`src/rtl/uart_pkg.sv`:
```
// -----------------------------------------------------------------------------
// uart_pkg
// Definitions shared by the UART transmitter and receiver: line FSM state
// encoding, default bit timing and frame geometry.
// -----------------------------------------------------------------------------
package uart_pkg;

   // 81.25 MHz clock / 9600 baud
   localparam int DEFAULT_CLKS_PER_BIT = 8464;
   localparam int DATA_BITS            = 8;

   // Bit-period counter width; covers CLKS_PER_BIT up to 16383
   localparam int CNT_W = 14;
   localparam int IDX_W = $clog2(DATA_BITS);

   typedef enum logic [1:0] {
      IDLE  = 2'd0,
      START = 2'd1,
      DATA  = 2'd2,
      STOP  = 2'd3
   } uart_state_t;

endpackage

```
`src/rtl/uart_tx_if.sv`:
```
// -----------------------------------------------------------------------------
// uart_tx_if
// Byte write handshake into the transmitter. A byte is taken on a clock edge
// where data_in_en and data_in_rdy are both high.
//   data_in      byte to transmit          (master -> slave)
//   data_in_en   write strobe              (master -> slave)
//   data_in_rdy  transmit buffer not full  (slave  -> master)
// -----------------------------------------------------------------------------
interface uart_tx_if;

   logic [7:0] data_in;
   logic       data_in_en;
   logic       data_in_rdy;

   modport master (
      output data_in,
      output data_in_en,
      input  data_in_rdy
   );

   modport slave (
      input  data_in,
      input  data_in_en,
      output data_in_rdy
   );

endinterface

```
`src/rtl/uart_tx_fifo.sv`:
```
// -----------------------------------------------------------------------------
// uart_tx_fifo
// Single-clock synchronous FIFO with a registered occupancy count. Read data
// is show-ahead: rd_data always presents the oldest entry.
//   clk, rst   clock, asynchronous active-high reset
//   wr_en      push request (ignored when full)
//   wr_data    data to push
//   rd_en      pop request (ignored when empty)
//   rd_data    oldest entry
//   count      number of entries held
//   full       count == DEPTH
//   empty      count == 0
// -----------------------------------------------------------------------------
module uart_tx_fifo #(
   parameter int DEPTH = 4,
   parameter int WIDTH = 8
) (
   input  logic                   clk,
   input  logic                   rst,
   input  logic                   wr_en,
   input  logic [WIDTH-1:0]       wr_data,
   input  logic                   rd_en,
   output logic [WIDTH-1:0]       rd_data,
   output logic [$clog2(DEPTH):0] count,
   output logic                   full,
   output logic                   empty
);

   localparam int AW = $clog2(DEPTH);

   logic [WIDTH-1:0] mem [DEPTH];
   logic [AW-1:0]    wr_ptr;
   logic [AW-1:0]    rd_ptr;
   logic             push;
   logic             pop;

   assign full  = (count == (AW+1)'(DEPTH));
   assign empty = (count == '0);
   assign push  = wr_en && !full;
   assign pop   = rd_en && !empty;

   assign rd_data = mem[rd_ptr];

   // NOTE: storage has no reset; only pointers and count are cleared, so the
   // array maps onto plain RAM/flops without a reset network.
   always_ff @(posedge clk) begin
      if (push) begin
         mem[wr_ptr] <= wr_data;
      end
   end

   // NOTE: non-blocking assignments throughout so every register samples the
   // pre-edge values, independent of statement order.
   always_ff @(posedge clk or posedge rst) begin
      if (rst) begin
         wr_ptr <= '0;
         rd_ptr <= '0;
         count  <= '0;
      end else begin
         // DEPTH is a power of two, so pointer overflow is the modulo wrap
         if (push) wr_ptr <= wr_ptr + 1'b1;
         if (pop)  rd_ptr <= rd_ptr + 1'b1;
         case ({push, pop})
            2'b10:   count <= count + 1'b1;
            2'b01:   count <= count - 1'b1;
            default: count <= count;
         endcase
      end
   end

endmodule

```
`src/rtl/uart_tx.sv`:
```
// -----------------------------------------------------------------------------
// uart_tx
// Buffered 8N1 UART transmitter. Bytes written through the handshake are
// queued in uart_tx_fifo and sent LSB first, each bit lasting CLKS_PER_BIT
// clocks. Queued bytes go out back to back with no idle gap.
//   clk, rst    clock, asynchronous active-high reset
//   bus         byte write handshake (slave side)
//   tx          serial line, idle high, registered
//   busy        frame on the line or bytes queued
//   fifo_count  bytes currently buffered
// -----------------------------------------------------------------------------
module uart_tx
   import uart_pkg::*;
#(
   parameter int CLKS_PER_BIT = DEFAULT_CLKS_PER_BIT,
   parameter int FIFO_DEPTH   = 4
) (
   input  logic                        clk,
   input  logic                        rst,
   uart_tx_if.slave                    bus,
   output logic                        tx,
   output logic                        busy,
   output logic [$clog2(FIFO_DEPTH):0] fifo_count
);

   uart_state_t            state;
   uart_state_t            next_state;
   logic [CNT_W-1:0]       bit_cnt;
   logic [IDX_W-1:0]       bit_idx;
   logic [DATA_BITS-1:0]   shreg;
   logic [DATA_BITS-1:0]   fifo_rd_data;
   logic                   fifo_full;
   logic                   fifo_empty;
   logic                   pop;
   logic                   bit_end;
   logic                   line_active;

   uart_tx_fifo #(
      .DEPTH (FIFO_DEPTH),
      .WIDTH (DATA_BITS)
   ) u_fifo (
      .clk     (clk),
      .rst     (rst),
      .wr_en   (bus.data_in_en),
      .wr_data (bus.data_in),
      .rd_en   (pop),
      .rd_data (fifo_rd_data),
      .count   (fifo_count),
      .full    (fifo_full),
      .empty   (fifo_empty)
   );

   assign bus.data_in_rdy = !fifo_full;

   assign bit_end = (state != IDLE) && (bit_cnt == CNT_W'(CLKS_PER_BIT - 1));

   // tx and line_active follow the state one clock later, so busy must cover
   // both the state and the delayed line view to stay high until the stop
   // bit has actually left the pin.
   assign busy = line_active || (state != IDLE) || !fifo_empty;

   always_ff @(posedge clk or posedge rst) begin
      if (rst) begin
         state <= IDLE;
      end else begin
         state <= next_state;
      end
   end

   // NOTE: every output of this block gets a default before the case, so no
   // path leaves a signal unassigned and no latch is inferred.
   always_comb begin
      next_state = state;
      pop        = 1'b0;
      case (state)
         IDLE: begin
            if (!fifo_empty) begin
               next_state = START;
               pop        = 1'b1;
            end
         end
         START: begin
            if (bit_end) next_state = DATA;
         end
         DATA: begin
            if (bit_end && (bit_idx == IDX_W'(DATA_BITS - 1))) next_state = STOP;
         end
         STOP: begin
            if (bit_end) begin
               if (!fifo_empty) begin
                  next_state = START;
                  pop        = 1'b1;
               end else begin
                  next_state = IDLE;
               end
            end
         end
         default: next_state = IDLE;
      endcase
   end

   always_ff @(posedge clk or posedge rst) begin
      if (rst) begin
         bit_cnt     <= '0;
         bit_idx     <= '0;
         shreg       <= '0;
         tx          <= 1'b1;
         line_active <= 1'b0;
      end else begin
         if ((state == IDLE) || bit_end) begin
            bit_cnt <= '0;
         end else begin
            bit_cnt <= bit_cnt + 1'b1;
         end

         if (pop) begin
            shreg <= fifo_rd_data;
         end else if ((state == DATA) && bit_end) begin
            shreg <= shreg >> 1;
         end

         if (state == DATA) begin
            if (bit_end) bit_idx <= bit_idx + 1'b1;
         end else begin
            bit_idx <= '0;
         end

         line_active <= (state != IDLE);

         case (state)
            START:   tx <= 1'b0;
            DATA:    tx <= shreg[0];
            default: tx <= 1'b1;
         endcase
      end
   end

endmodule
```
`src/flat_wrapper.sv`:
```
// flat-port wrapper written by rule: the top's interface ports become plain ports
module uart_tx_flat import uart_pkg::*;
#(
   parameter int CLKS_PER_BIT = DEFAULT_CLKS_PER_BIT,
   parameter int FIFO_DEPTH   = 4
)
  (clk, rst, tx, busy, fifo_count, bus_data_in, bus_data_in_en, bus_data_in_rdy);
  uart_tx_if bus_i ();
  input  logic clk;
  input  logic rst;
  output logic tx;
  output logic busy;
  output logic [$clog2(FIFO_DEPTH):0] fifo_count;
  input wire logic [$bits(bus_i.data_in)-1:0] bus_data_in;
  input wire logic [$bits(bus_i.data_in_en)-1:0] bus_data_in_en;
  output wire logic [$bits(bus_i.data_in_rdy)-1:0] bus_data_in_rdy;
  assign bus_i.data_in = bus_data_in;
  assign bus_i.data_in_en = bus_data_in_en;
  assign bus_data_in_rdy = bus_i.data_in_rdy;
  uart_tx #(.CLKS_PER_BIT(CLKS_PER_BIT), .FIFO_DEPTH(FIFO_DEPTH)) u_core (.clk(clk), .rst(rst), .bus(bus_i), .tx(tx), .busy(busy), .fifo_count(fifo_count));
endmodule
```
`config.mk`:
```
export PLATFORM = ihp-sg13g2
export DESIGN_NAME = uart_tx_flat
export DESIGN_NICKNAME = d
export VERILOG_FILES = /design/src/rtl/uart_pkg.sv /design/src/rtl/uart_tx_if.sv /design/src/rtl/uart_tx_fifo.sv /design/src/rtl/uart_tx.sv /design/src/flat_wrapper.sv
export SDC_FILE = /design/constraint.sdc
export NUM_CORES = 1
export LEC_CHECK = 0
export BUFFER_PORTS_ARGS = -buffer_cell sg13g2_buf_2
export CAP_MARGIN = 30
export CORE_MARGIN = 25
export CORE_UTILIZATION = 61
export CTS_BUF_LIST = sg13g2_buf_2
export CTS_CLUSTER_DIAMETER = 100
export CTS_CLUSTER_SIZE = 4
export DETAILED_ROUTE_END_ITERATION = 12
export PLACE_DENSITY = 0.88
export SLEW_MARGIN = 40
export SYNTH_ARGS = -nofsm -noshare
export SYNTH_HDL_FRONTEND = slang
export SYNTH_SLANG_ARGS = --single-unit
```
`constraint.sdc`:
```
create_clock -name clk -period 1.42 [get_ports clk]
set_input_delay 0.071 -clock clk [delete_from_list [all_inputs] [get_ports clk]]
set_output_delay 0.071 -clock clk [all_outputs]
set_load 0.1 [all_outputs]
```
==> results of run 1 <==
-- layer usage --
metal / vias up / track usage, %
Metal5: - / 0
Metal4: 0 / 0
Metal3: 27 / 8.59
Metal2: 880 / 15.6
Metal1: 1108 / -
-- final cells by class --
class | instances | area (sq um) | share of cell area [%]
flip-flops and latches | 68 | 3340 | 50.1
multi-input cells | 172 | 2380 | 35.8
repair buffers | 43 | 434 | 6.52
tie cells | 32 | 232 | 3.49
clock buffers | 17 | 154 | 2.32
clock inverters | 12 | 65.3 | 0.981
inverters | 9 | 49.0 | 0.736
-- placed cells by master (no fill, tap or decap), types with 5 or more instances in the layout --
master                 n
sg13g2_dlygate4sd3_1   9
sg13g2_nor2_1         22
sg13g2_xnor2_1        13
sg13g2_buf_2          35
sg13g2_inv_1          21
sg13g2_and2_1          8
sg13g2_nand2b_1        8
sg13g2_nand2_1         7
sg13g2_dfrbpq_1       65
sg13g2_mux4_1          8
sg13g2_buf_1          15
sg13g2_mux2_1         45
sg13g2_or2_1           5
sg13g2_nand4_1         5
sg13g2_tiehi          32
sg13g2_nand3_1        12
sg13g2_xor2_1         10
-- sequential cells by signal, summed over array words and instances, names as in the netlist --
register / count
u_core.u_fifo.count: 3
u_core.line_active: 1
u_core.bit_cnt: 14
u_core.shreg: 8
u_core.tx: 1
u_core.u_fifo.mem: 32
u_core.state: 2
u_core.u_fifo.rd_ptr: 2
u_core.bit_idx: 3
u_core.u_fifo.wr_ptr: 2
-- kinds of logic after synthesis --
| group | share of synthesized area, % |
|---|---|
| and+or+nand+nor | 13.3 |
| xor gates and xnor gates | 5.74 |
| muxes | 19.6 |
| other | 0.125 |
| buffers and inverters | 2.28 |
| AOI/OAI and AO/OA | 1.71 |
| DFF | 57.3 |
-- power by group through the flow --
| stage | clock, mW | sequential (mW) | combinational, mW |
|---|---|---|---|
| after floorplan | 0 | 4.03 | 1.33 |
| after global placement | 0 | 4.02 | 1.64 |
| after detailed placement | 0 | 4.05 | 1.70 |
| after CTS | 0.703 | 4.01 | 1.73 |
| after global routing | 0.795 | 4.07 | 1.88 |
| final | 0.686 | 4.00 | 1.73 |
-- repair_timing --
action | 4_1_cts | 5_1_grt
setup endpoints to repair | 0 | 15
hold buffers | 9 | 0
hold endpoints to repair | 33 | 0
setup buffers | 0 | 2
gates resized for setup | 0 | 4
-- final timing paths --
check                                     endpoint  slack (ns)                   start  depth (start not counted)
setup / recovery           u_core.u_fifo.mem[2][3]        0.14  u_core.u_fifo.count[0]                          5
max in group asynchronous  u_core.u_fifo.rd_ptr[0]        1.02                     rst                          3
min in group clk                         u_core.tx        0.29         u_core.shreg[0]                          1
setup reg to reg           u_core.u_fifo.mem[2][3]        0.14  u_core.u_fifo.count[0]                          5
hold reg to reg                          u_core.tx        0.29         u_core.shreg[0]                          1
hold / removal                   u_core.bit_cnt[6]        0.10                     rst                          2
-- stage by stage --
step           area (sq um)  utilization [%]
2_1_floorplan          6070                -
3_3_place_gp           6250             68.2
3_5_place_dp           6250             68.2
4_1_cts                6610             72.2
5_1_grt                6660             72.6
6_report               6660             72.6
-- worst max-delay path, delay by kind of cell, from the launching register on --
kind,cells,cell delay (ns)
muxes,1,0.23
and+or+nand+nor,4,0.69
DFF,1,0.24
==> impl_metrics.json, run 1 <==
{
  "synthTopCellsByArea": "sg13g2_dfrbpq_1, sg13g2_mux2_1, sg13g2_mux4_1, sg13g2_xnor2_1, sg13g2_nor2_1",
  "clkSlewWorstSetupHoldPaths_ns": 0.06,
  "p_per_area_mw_per_mm2": 964,
  "grt_start_max_net_pins": 17,
  "first_pass_iters": 4,
  "endpoint_kind": "flop",
  "initial_core_util_pct": 63.5,
  "synth-seq-area-share_pct": 57.3,
  "grt_remaining_overflow": 0,
  "ys_top_cells_by_count": "sg13g2_dfrbpq_1, sg13g2_mux2_1, sg13g2_nor2_1",
  "tap_cells": 0,
  "finalSetupViolations": 0,
  "crit_type": "flop to flop",
  "finalHoldViolCount": 0,
  "setup_slack_ns": 0.139,
  "required_worst_endpoint_ns": 1.62,
  "number_of_antenna_violations_at_the_first_check_in_global_routing": 0,
  "timing.final.crit_share_pct": 90.2,
  "drive_gt1_share_pct": 14.4,
  "finalNonFillerCells": 353,
  "wirelength_microns": 8530,
  "wl_metal2_microns": 4910,
  "final.setup_skew_ns": 0.00828,
  "io_buffer_count": 16,
  "cts_buffers": 17,
  "clock-sinks": 68,
  "internal-power_mw": 4.88,
  "gp_routability_congestion": 0.473,
  "cts_tree": "done",
  "fin_nets": 354,
  "syn-instance-count": 258,
  "switchingPower_mw": 1.54,
  "later_pin_clock_latency_in_the_skew_report_ns": 0.32,
  "netlist.area_leader.share_pct": 57.3,
  "final-max-slew-violation-count": 0,
  "number_of_drc_violations_after_detailed_routing": 0,
  "worst_path_largest_cell_delay_ns": 0.42,
  "htree_num_levels": 4,
  "placed_cells_incl_taps": 313,
  "num_rows": 25,
  "p_seq_share_pct": 62.4,
  "synth_cell_type_count": 34,
  "power.static_leakage_nw": 198,
  "die_h_microns": 148,
  "root_buffer": "sg13g2_buf_2",
  "grt_pass1_wl_microns": 14000,
  "detail_route.wl_per_cell_microns": 24.2,
  "fanout_violations": 1,
  "maxClockFrequency_mhz": 781,
  "antenna_violating_nets_post_route": 0,
  "num-fill-cells": 383,
  "cp_slowest_cell": "sg13g2_nand3_1",
  "report.power.total_mw": 6.42,
  "relSlewSlack_pct": 80.3,
  "cts-root-to-sink-buffers": 2,
  "post_synth_instance_area_sq_mm": 0.00582,
  "crit_path_max_fanout": 8,
  "yosys_warning_count": 1,
  "fin_setup_tns_ns": 0,
  "ir_drop_mv": 9.10,
  "gr-usage-all-layers_pct": 5.83,
  "pre_cts_slack_ns": 0.0821,
  "switching_share_pct": 24.0,
  "diodes": 0,
  "hold-worst-slack_ns": 0.102,
  "dp.final_hpwl_microns": 6230,
  "post-synth-top-count-cell": "sg13g2_dfrbpq_1",
  "die_x_microns": 148,
  "routed-wl-metal3_microns": 3500,
  "max_cap_viol_count": 0,
  "worst-slew-pin-transition_ns": 0.495,
  "synth.avg_cell_area_sq_um": 22.5,
  "dr.first_iter.drc_count": 128,
  "critical_path.startpoint_type": "flop",
  "synth_top_cell_by_area": "sg13g2_dfrbpq_1",
  "topRoutingLayerUsed": "Metal4",
  "failed_checks": "fanout limit",
  "grt_setup_unrepaired": "no",
  "viasPerCell": 5.71,
  "share_comb_of_total_power_pct": 27.0,
  "run_status": "finished, violations left",
  "part_of_the_total_power_dissipated_in_the_clock_network_pct": 10.7,
  "fin_crit_ns": 1.28,
  "cp_cell_sequence": "nor2_2 > nand2_2 > and2_2 > nand3_1 > mux2_1",
  "worst_path_arrival_ns": 1.48,
  "ys_seq_elements": 68,
  "grt_pass1_vias": 2194,
  "floorplan.io_pins": 17,
  "synth_flop_cell": "sg13g2_dfrbpq_1",
  "hold_wc_path_type": "input port to async pin",
  "areaGrowthSynthToFinish_pct": 14.4,
  "core-area_sq_mm": 0.00916,
  "metal4_length_microns": 121,
  "fp.dieArea_sq_mm": 0.0218,
  "vias": 2015
}
No activity file was read; power rests on OpenSTA's default activity.
==> run 2: changes to the inputs <==
Settings changed: MAX_ROUTING_LAYER from default to Metal4.
==> run 2 against run 1 <==
Net effect: the run still ends with fanout limit unresolved; non-clock buffer count stayed put; total power about the same; combinational power about the same; final area is the same; register-to-register slack about the same; critical path depth up 1; maximum frequency is 0.42% lower; critical endpoint is now u_core.u_fifo.count[1]; wire length is 0.19% lower; largest power group unchanged; sequential power about the same; worst setup slack worse by 0.0054 ns.
==> impl_metrics.json, run 2 (synthesis gave the netlist of run 1 again) <==
{
  "run_status": "finished, violations left",
  "failed_checks": "fanout limit",
  "detail_route.wl_per_cell_microns": 24.1,
  "number_of_drc_violations_after_detailed_routing": 0,
  "fanout_violations": 1,
  "worst_path_largest_cell_delay_ns": 0.29,
  "antenna_violating_nets_post_route": 0,
  "num_rows": 25,
  "cp_slowest_cell": "sg13g2_dfrbpq_1",
  "layout_commonest_cell": "sg13g2_dfrbpq_1",
  "cts_tree": "done",
  "die_h_microns": 148,
  "required_worst_endpoint_ns": 1.62,
  "r2r_slack_ns": 0.13,
  "postLayoutCellArea_sq_mm": 0.00666,
  "core-area_sq_mm": 0.00916,
  "crit_type": "flop to flop",
  "worst-path-stages": 6,
  "clkSlewWorstSetupHoldPaths_ns": 0.07,
  "vias": 2029,
  "dp.final_hpwl_microns": 6230,
  "finalNonFillerCells": 353,
  "tap_cells": 0,
  "fin_crit_ns": 1.29,
  "register_with_the_most_flip_flops": "u_core.u_fifo.mem",
  "post-route-util_pct": 72.6,
  "fin_nets": 354,
  "io_buffer_count": 16,
  "gr-usage-all-layers_pct": 8.14,
  "cts-root-to-sink-buffers": 2,
  "hold_wc_path_type": "input port to async pin",
  "p_seq_share_pct": 62.4,
  "finalSetupViolations": 0,
  "first_pass_iters": 4,
  "grt_setup_unrepaired": "no",
  "timing.critical_path.max_delay_family": "simple AND/OR/NAND/NOR gates",
  "fin_setup_tns_ns": 0,
  "timing.final.crit_share_pct": 90.6,
  "later_pin_clock_latency_in_the_skew_report_ns": 0.33,
  "switchingPower_mw": 1.54,
  "worstReg2RegEnd": "u_core.u_fifo.count[1]",
  "worst-slew-pin-transition_ns": 0.495,
  "clock-sinks": 68,
  "grt_pass1_wl_microns": 14100,
  "worst_path_arrival_ns": 1.49,
  "placed_cells_incl_taps": 313,
  "reg2reg_from": "u_core.bit_cnt[8]",
  "power.static_leakage_nw": 198,
  "cp.buffers_inverters": 1,
  "fp.dieArea_sq_mm": 0.0218,
  "p_per_area_mw_per_mm2": 964,
  "timing.critical_path.to": "u_core.u_fifo.count[1]",
  "grt_start_max_net_pins": 17,
  "switching_share_pct": 24.0,
  "diodes": 0,
  "final-max-slew-violation-count": 0,
  "num-fill-cells": 383,
  "areaGrowthSynthToFinish_pct": 14.4,
  "part_of_the_total_power_dissipated_in_the_clock_network_pct": 10.7,
  "max_cap_viol_count": 0,
  "grt_pass1_vias": 2192,
  "floorplan.io_pins": 17,
  "cts_buffers": 17,
  "die_x_microns": 148,
  "finalHoldViolCount": 0,
  "relSlewSlack_pct": 80.2,
  "number_of_flip_flops_in_the_largest_register": 32,
  "final.setup_skew_ns": 0.0138,
  "drive_gt1_share_pct": 14.4,
  "share_comb_of_total_power_pct": 26.9,
  "maxClockFrequency_mhz": 777,
  "r2r_cells": 6,
  "dr.first_iter.drc_count": 123,
  "wirelength_microns": 8510,
  "report.power.total_mw": 6.42,
  "top_registers": "u_core.u_fifo.mem x32, u_core.bit_cnt x14, u_core.shreg x8",
  "cp_cell_sequence": "nand2b_1 > nor4_2 > a21oi_2 > buf_1 > mux2_2 > and4_1",
  "crit_start": "u_core.bit_cnt[8]",
  "ir_drop_mv": 9.13,
  "root_buffer": "sg13g2_buf_2",
  "htree_num_levels": 4,
  "initial_core_util_pct": 63.5,
  "viasPerCell": 5.75,
  "internal-power_mw": 4.88,
  "critical_path.startpoint_type": "flop",
  "crit_path_max_fanout": 8,
  "grt_remaining_overflow": 0,
  "number_of_antenna_violations_at_the_first_check_in_global_routing": 0,
  "gp_routability_congestion": 0.582,
  "dpl_cell_area_sq_mm": 0.00625,
  "layout.cells.most_common_list": "sg13g2_dfrbpq_1, sg13g2_mux2_1, sg13g2_buf_2",
  "endpoint_kind": "flop"
}
==> run 2: layout make-up <==
cell class,count,area [sq um],share of cell area [%]
repair buffers,43,434,6.52
clock inverters,12,65.3,0.981
multi-input cells,172,2380,35.8
inverters,9,49.0,0.736
tie cells,32,232,3.49
clock buffers,17,154,2.32
flip-flops and latches,68,3340,50.1
==> run 2: repair_timing <==
item,in CTS,in global routing
setup endpoints to repair,0,18
endpoints found under the hold margin,33,0
hold buffers,9,0
resized for setup,0,4
setup buffers,0,2
==> run 2: power groups by stage <==
stage / clock (mW) / combinational [mW] / sequential, mW
detailed placement: 0 / 1.70 / 4.05
floorplan: 0 / 1.33 / 4.03
global route: 0.800 / 1.88 / 4.07
global placement: 0 / 1.64 / 4.02
finish: 0.686 / 1.73 / 4.00
CTS: 0.703 / 1.73 / 4.01
==> run 2: metrics by stage <==
stage / hold slack, ns / setup WS, ns
6_report: 0.0892 / 0.134
5_1_grt: 0.0647 / 0.0216
4_1_cts: 0.0999 / 0.0643
3_5_place_dp: 0.264 / 0.0821
3_3_place_gp: 0.267 / 0.164
2_1_floorplan: 0.199 / 0.00228
==> run 2: worst min path at each step <==
| stage | startpoint | to |
|---|---|---|
| detailed placement | u_core.shreg[0] | u_core.tx |
| floorplan | bus_data_in_en | u_core.u_fifo.wr_ptr[1] |
| finish | rst | u_core.bit_cnt[6] |
| global placement | u_core.shreg[0] | u_core.tx |
| CTS | rst | u_core.bit_cnt[6] |
| global route | rst | u_core.bit_cnt[6] |
==> run 2: routing by layer <==
layer	GRT usage, %	wire length, microns	vias up
Metal5	-	0	-
Metal1	-	-	1107
Metal4	0	110	0
Metal2	15.9	4910	900
Metal3	8.43	3490	22
==> run 3: changes to the inputs <==
Settings changed: CORE_UTILIZATION 61 to 50, PLACE_DENSITY 0.88 to 0.75.
==> run 3 against run 2 <==
Net effect: the flow still finishes with violations (fanout limit); sequential share of layout area is 0.27 points lower; total power is 0.42% higher; first-iteration DRC count is 2.4% lower; register-to-register slack hardly changed; clock power is 7.9% higher; die area is 14% higher; wire length is 1.6% lower; final area is 0.55% higher; sequential power hardly changed; combinational power hardly changed.
==> impl_metrics.json, run 3 (synthesis gave the netlist of run 1 again) <==
{
  "fin_crit_ns": 1.30,
  "dr.first_iter.drc_count": 120,
  "grt_setup_unrepaired": "no",
  "drive_gt1_share_pct": 15.7,
  "viasPerCell": 5.67,
  "endpoint_kind": "flop",
  "cts_tree": "done",
  "postCtsSetupBuffers": 0,
  "wirelength_microns": 8380,
  "failed_checks": "fanout limit",
  "io_buffer_count": 16,
  "finalHoldViolCount": 0,
  "relSlewSlack_pct": 80.7,
  "critical_path.startpoint_type": "flop",
  "register_with_the_most_flip_flops": "u_core.u_fifo.mem",
  "initial_core_util_pct": 51.3,
  "power.static_leakage_nw": 331,
  "antenna_violating_nets_post_route": 0,
  "floorplan.io_pins": 17,
  "number_of_drc_violations_after_detailed_routing": 0,
  "internal-power_mw": 4.92,
  "vias": 2017,
  "number_of_antenna_violations_at_the_first_check_in_global_routing": 0,
  "grt_pass1_wl_microns": 14100,
  "gr-usage-all-layers_pct": 7.16,
  "first_pass_iters": 4,
  "final.setup_skew_ns": 0.0118,
  "areaGrowthSynthToFinish_pct": 15.0,
  "htree_num_levels": 4,
  "clkSlewWorstSetupHoldPaths_ns": 0.06,
  "grt_start_max_net_pins": 17,
  "timing.critical_path.max_delay_family": "simple AND/OR/NAND/NOR gates",
  "crit_path_max_fanout": 8,
  "root_buffer": "sg13g2_buf_2",
  "ir_drop_mv": 6.19,
  "hold_wc_path_type": "input port to async pin",
  "p_seq_share_pct": 62.0,
  "die_x_microns": 158,
  "worst_path_arrival_ns": 1.51,
  "post-route-util_pct": 59.1,
  "die_h_microns": 158,
  "part_of_the_total_power_dissipated_in_the_clock_network_pct": 11.5,
  "switchingPower_mw": 1.52,
  "timing.final.crit_share_pct": 91.6,
  "p_per_area_mw_per_mm2": 963,
  "detail_route.wl_per_cell_microns": 23.5,
  "gp_routability_congestion": 0.555,
  "grt_remaining_overflow": 0,
  "clock-sinks": 68,
  "cts_buffers": 17,
  "share_comb_of_total_power_pct": 26.5,
  "fin_setup_tns_ns": 0,
  "fp.dieArea_sq_mm": 0.0249,
  "switching_share_pct": 23.6,
  "maxClockFrequency_mhz": 769,
  "later_pin_clock_latency_in_the_skew_report_ns": 0.33,
  "cp_slowest_cell": "sg13g2_nand3_1",
  "top_registers": "u_core.u_fifo.mem x32, u_core.bit_cnt x14, u_core.shreg x8",
  "max_cap_viol_count": 0,
  "tap_cells": 0,
  "num_rows": 28,
  "core-area_sq_mm": 0.0113,
  "layout_commonest_cell": "sg13g2_dfrbpq_1",
  "finalSetupViolations": 0,
  "number_of_flip_flops_in_the_largest_register": 32,
  "final-max-slew-violation-count": 0,
  "worst_path_largest_cell_delay_ns": 0.41,
  "layout.cells.most_common_list": "sg13g2_dfrbpq_1, sg13g2_mux2_1, sg13g2_buf_2",
  "cts-root-to-sink-buffers": 2,
  "fanout_violations": 1,
  "fin_nets": 354,
  "diodes": 0,
  "crit_type": "flop to flop",
  "required_worst_endpoint_ns": 1.62,
  "cp_cell_sequence": "nor2_2 > nand2_2 > and2_2 > nand3_1 > mux2_1",
  "run_status": "finished, violations left",
  "worst-slew-pin-transition_ns": 0.483,
  "cp.buffers_inverters": 0,
  "dp.final_hpwl_microns": 6250,
  "grt_pass1_vias": 2208
}
run 3: cell count changes in the layout (fill, tap and decap cells not counted), sizes merged:
| cell | previous run | this run |
|---|---|---|
| buf | 51 | 54 |
run 3: area by class of cell:
type | count | area [sq um]
fillers | 565 | 4640
flip-flops and latches | 68 | 3340
multi-input cells | 172 | 2380
repair buffers | 43 | 446
tie cells | 32 | 232
clock buffers | 20 | 181
clock inverters | 12 | 65.3
inverters | 9 | 49.0
run 3: what timing repair did:
action	4_1_cts	5_1_grt
gates resized for setup	0	3
hold endpoints to repair	33	0
hold buffers	9	0
endpoints found under the setup margin	0	3
run 3: worst paths after layout:
kind                       cells past startpoint                 endpoint              startpoint  slack (ns)
setup reg to reg                               5  u_core.u_fifo.mem[3][2]  u_core.u_fifo.count[0]        0.12
setup / recovery                               5  u_core.u_fifo.mem[3][2]  u_core.u_fifo.count[0]        0.12
max in group asynchronous                      4        u_core.bit_cnt[0]                     rst        0.94
hold reg to reg                                1                u_core.tx         u_core.shreg[0]        0.30
min in group clk                               1                u_core.tx         u_core.shreg[0]        0.30
hold / removal                                 2          u_core.shreg[0]                     rst        0.09
run 3: through the flow:
stage / area [sq um] / hold WS [ns] / total power [mW] / setup WS (ns) / std cells
detailed placement: 6280 / 0.280 / 5.75 / 0.146 / 315
global placement: 6280 / 0.280 / 5.67 / 0.152 / 315
global route: 6690 / 0.0882 / 6.78 / 0.00332 / 356
CTS: 6670 / 0.0840 / 6.50 / 0.0211 / 356
finish: 6690 / 0.0925 / 6.44 / 0.119 / 356
floorplan: 6070 / 0.199 / 5.36 / 0.00228 / 289
run 3: per-layer routing:
layer,wire length (microns),global-route usage [%]
Metal5,0,-
Metal4,90,0
Metal3,3520,7.66
Metal2,4770,13.7
run 3: power by group through the flow:
stage          Sequential, mW  Combinational (mW)  Clock (mW)
2_1_floorplan            4.03                1.33           0
3_3_place_gp             4.02                1.65           0
3_5_place_dp             4.05                1.70           0
4_1_cts                  4.00                1.73       0.772
5_1_grt                  4.06                1.87       0.852
6_report                 4.00                1.71       0.740
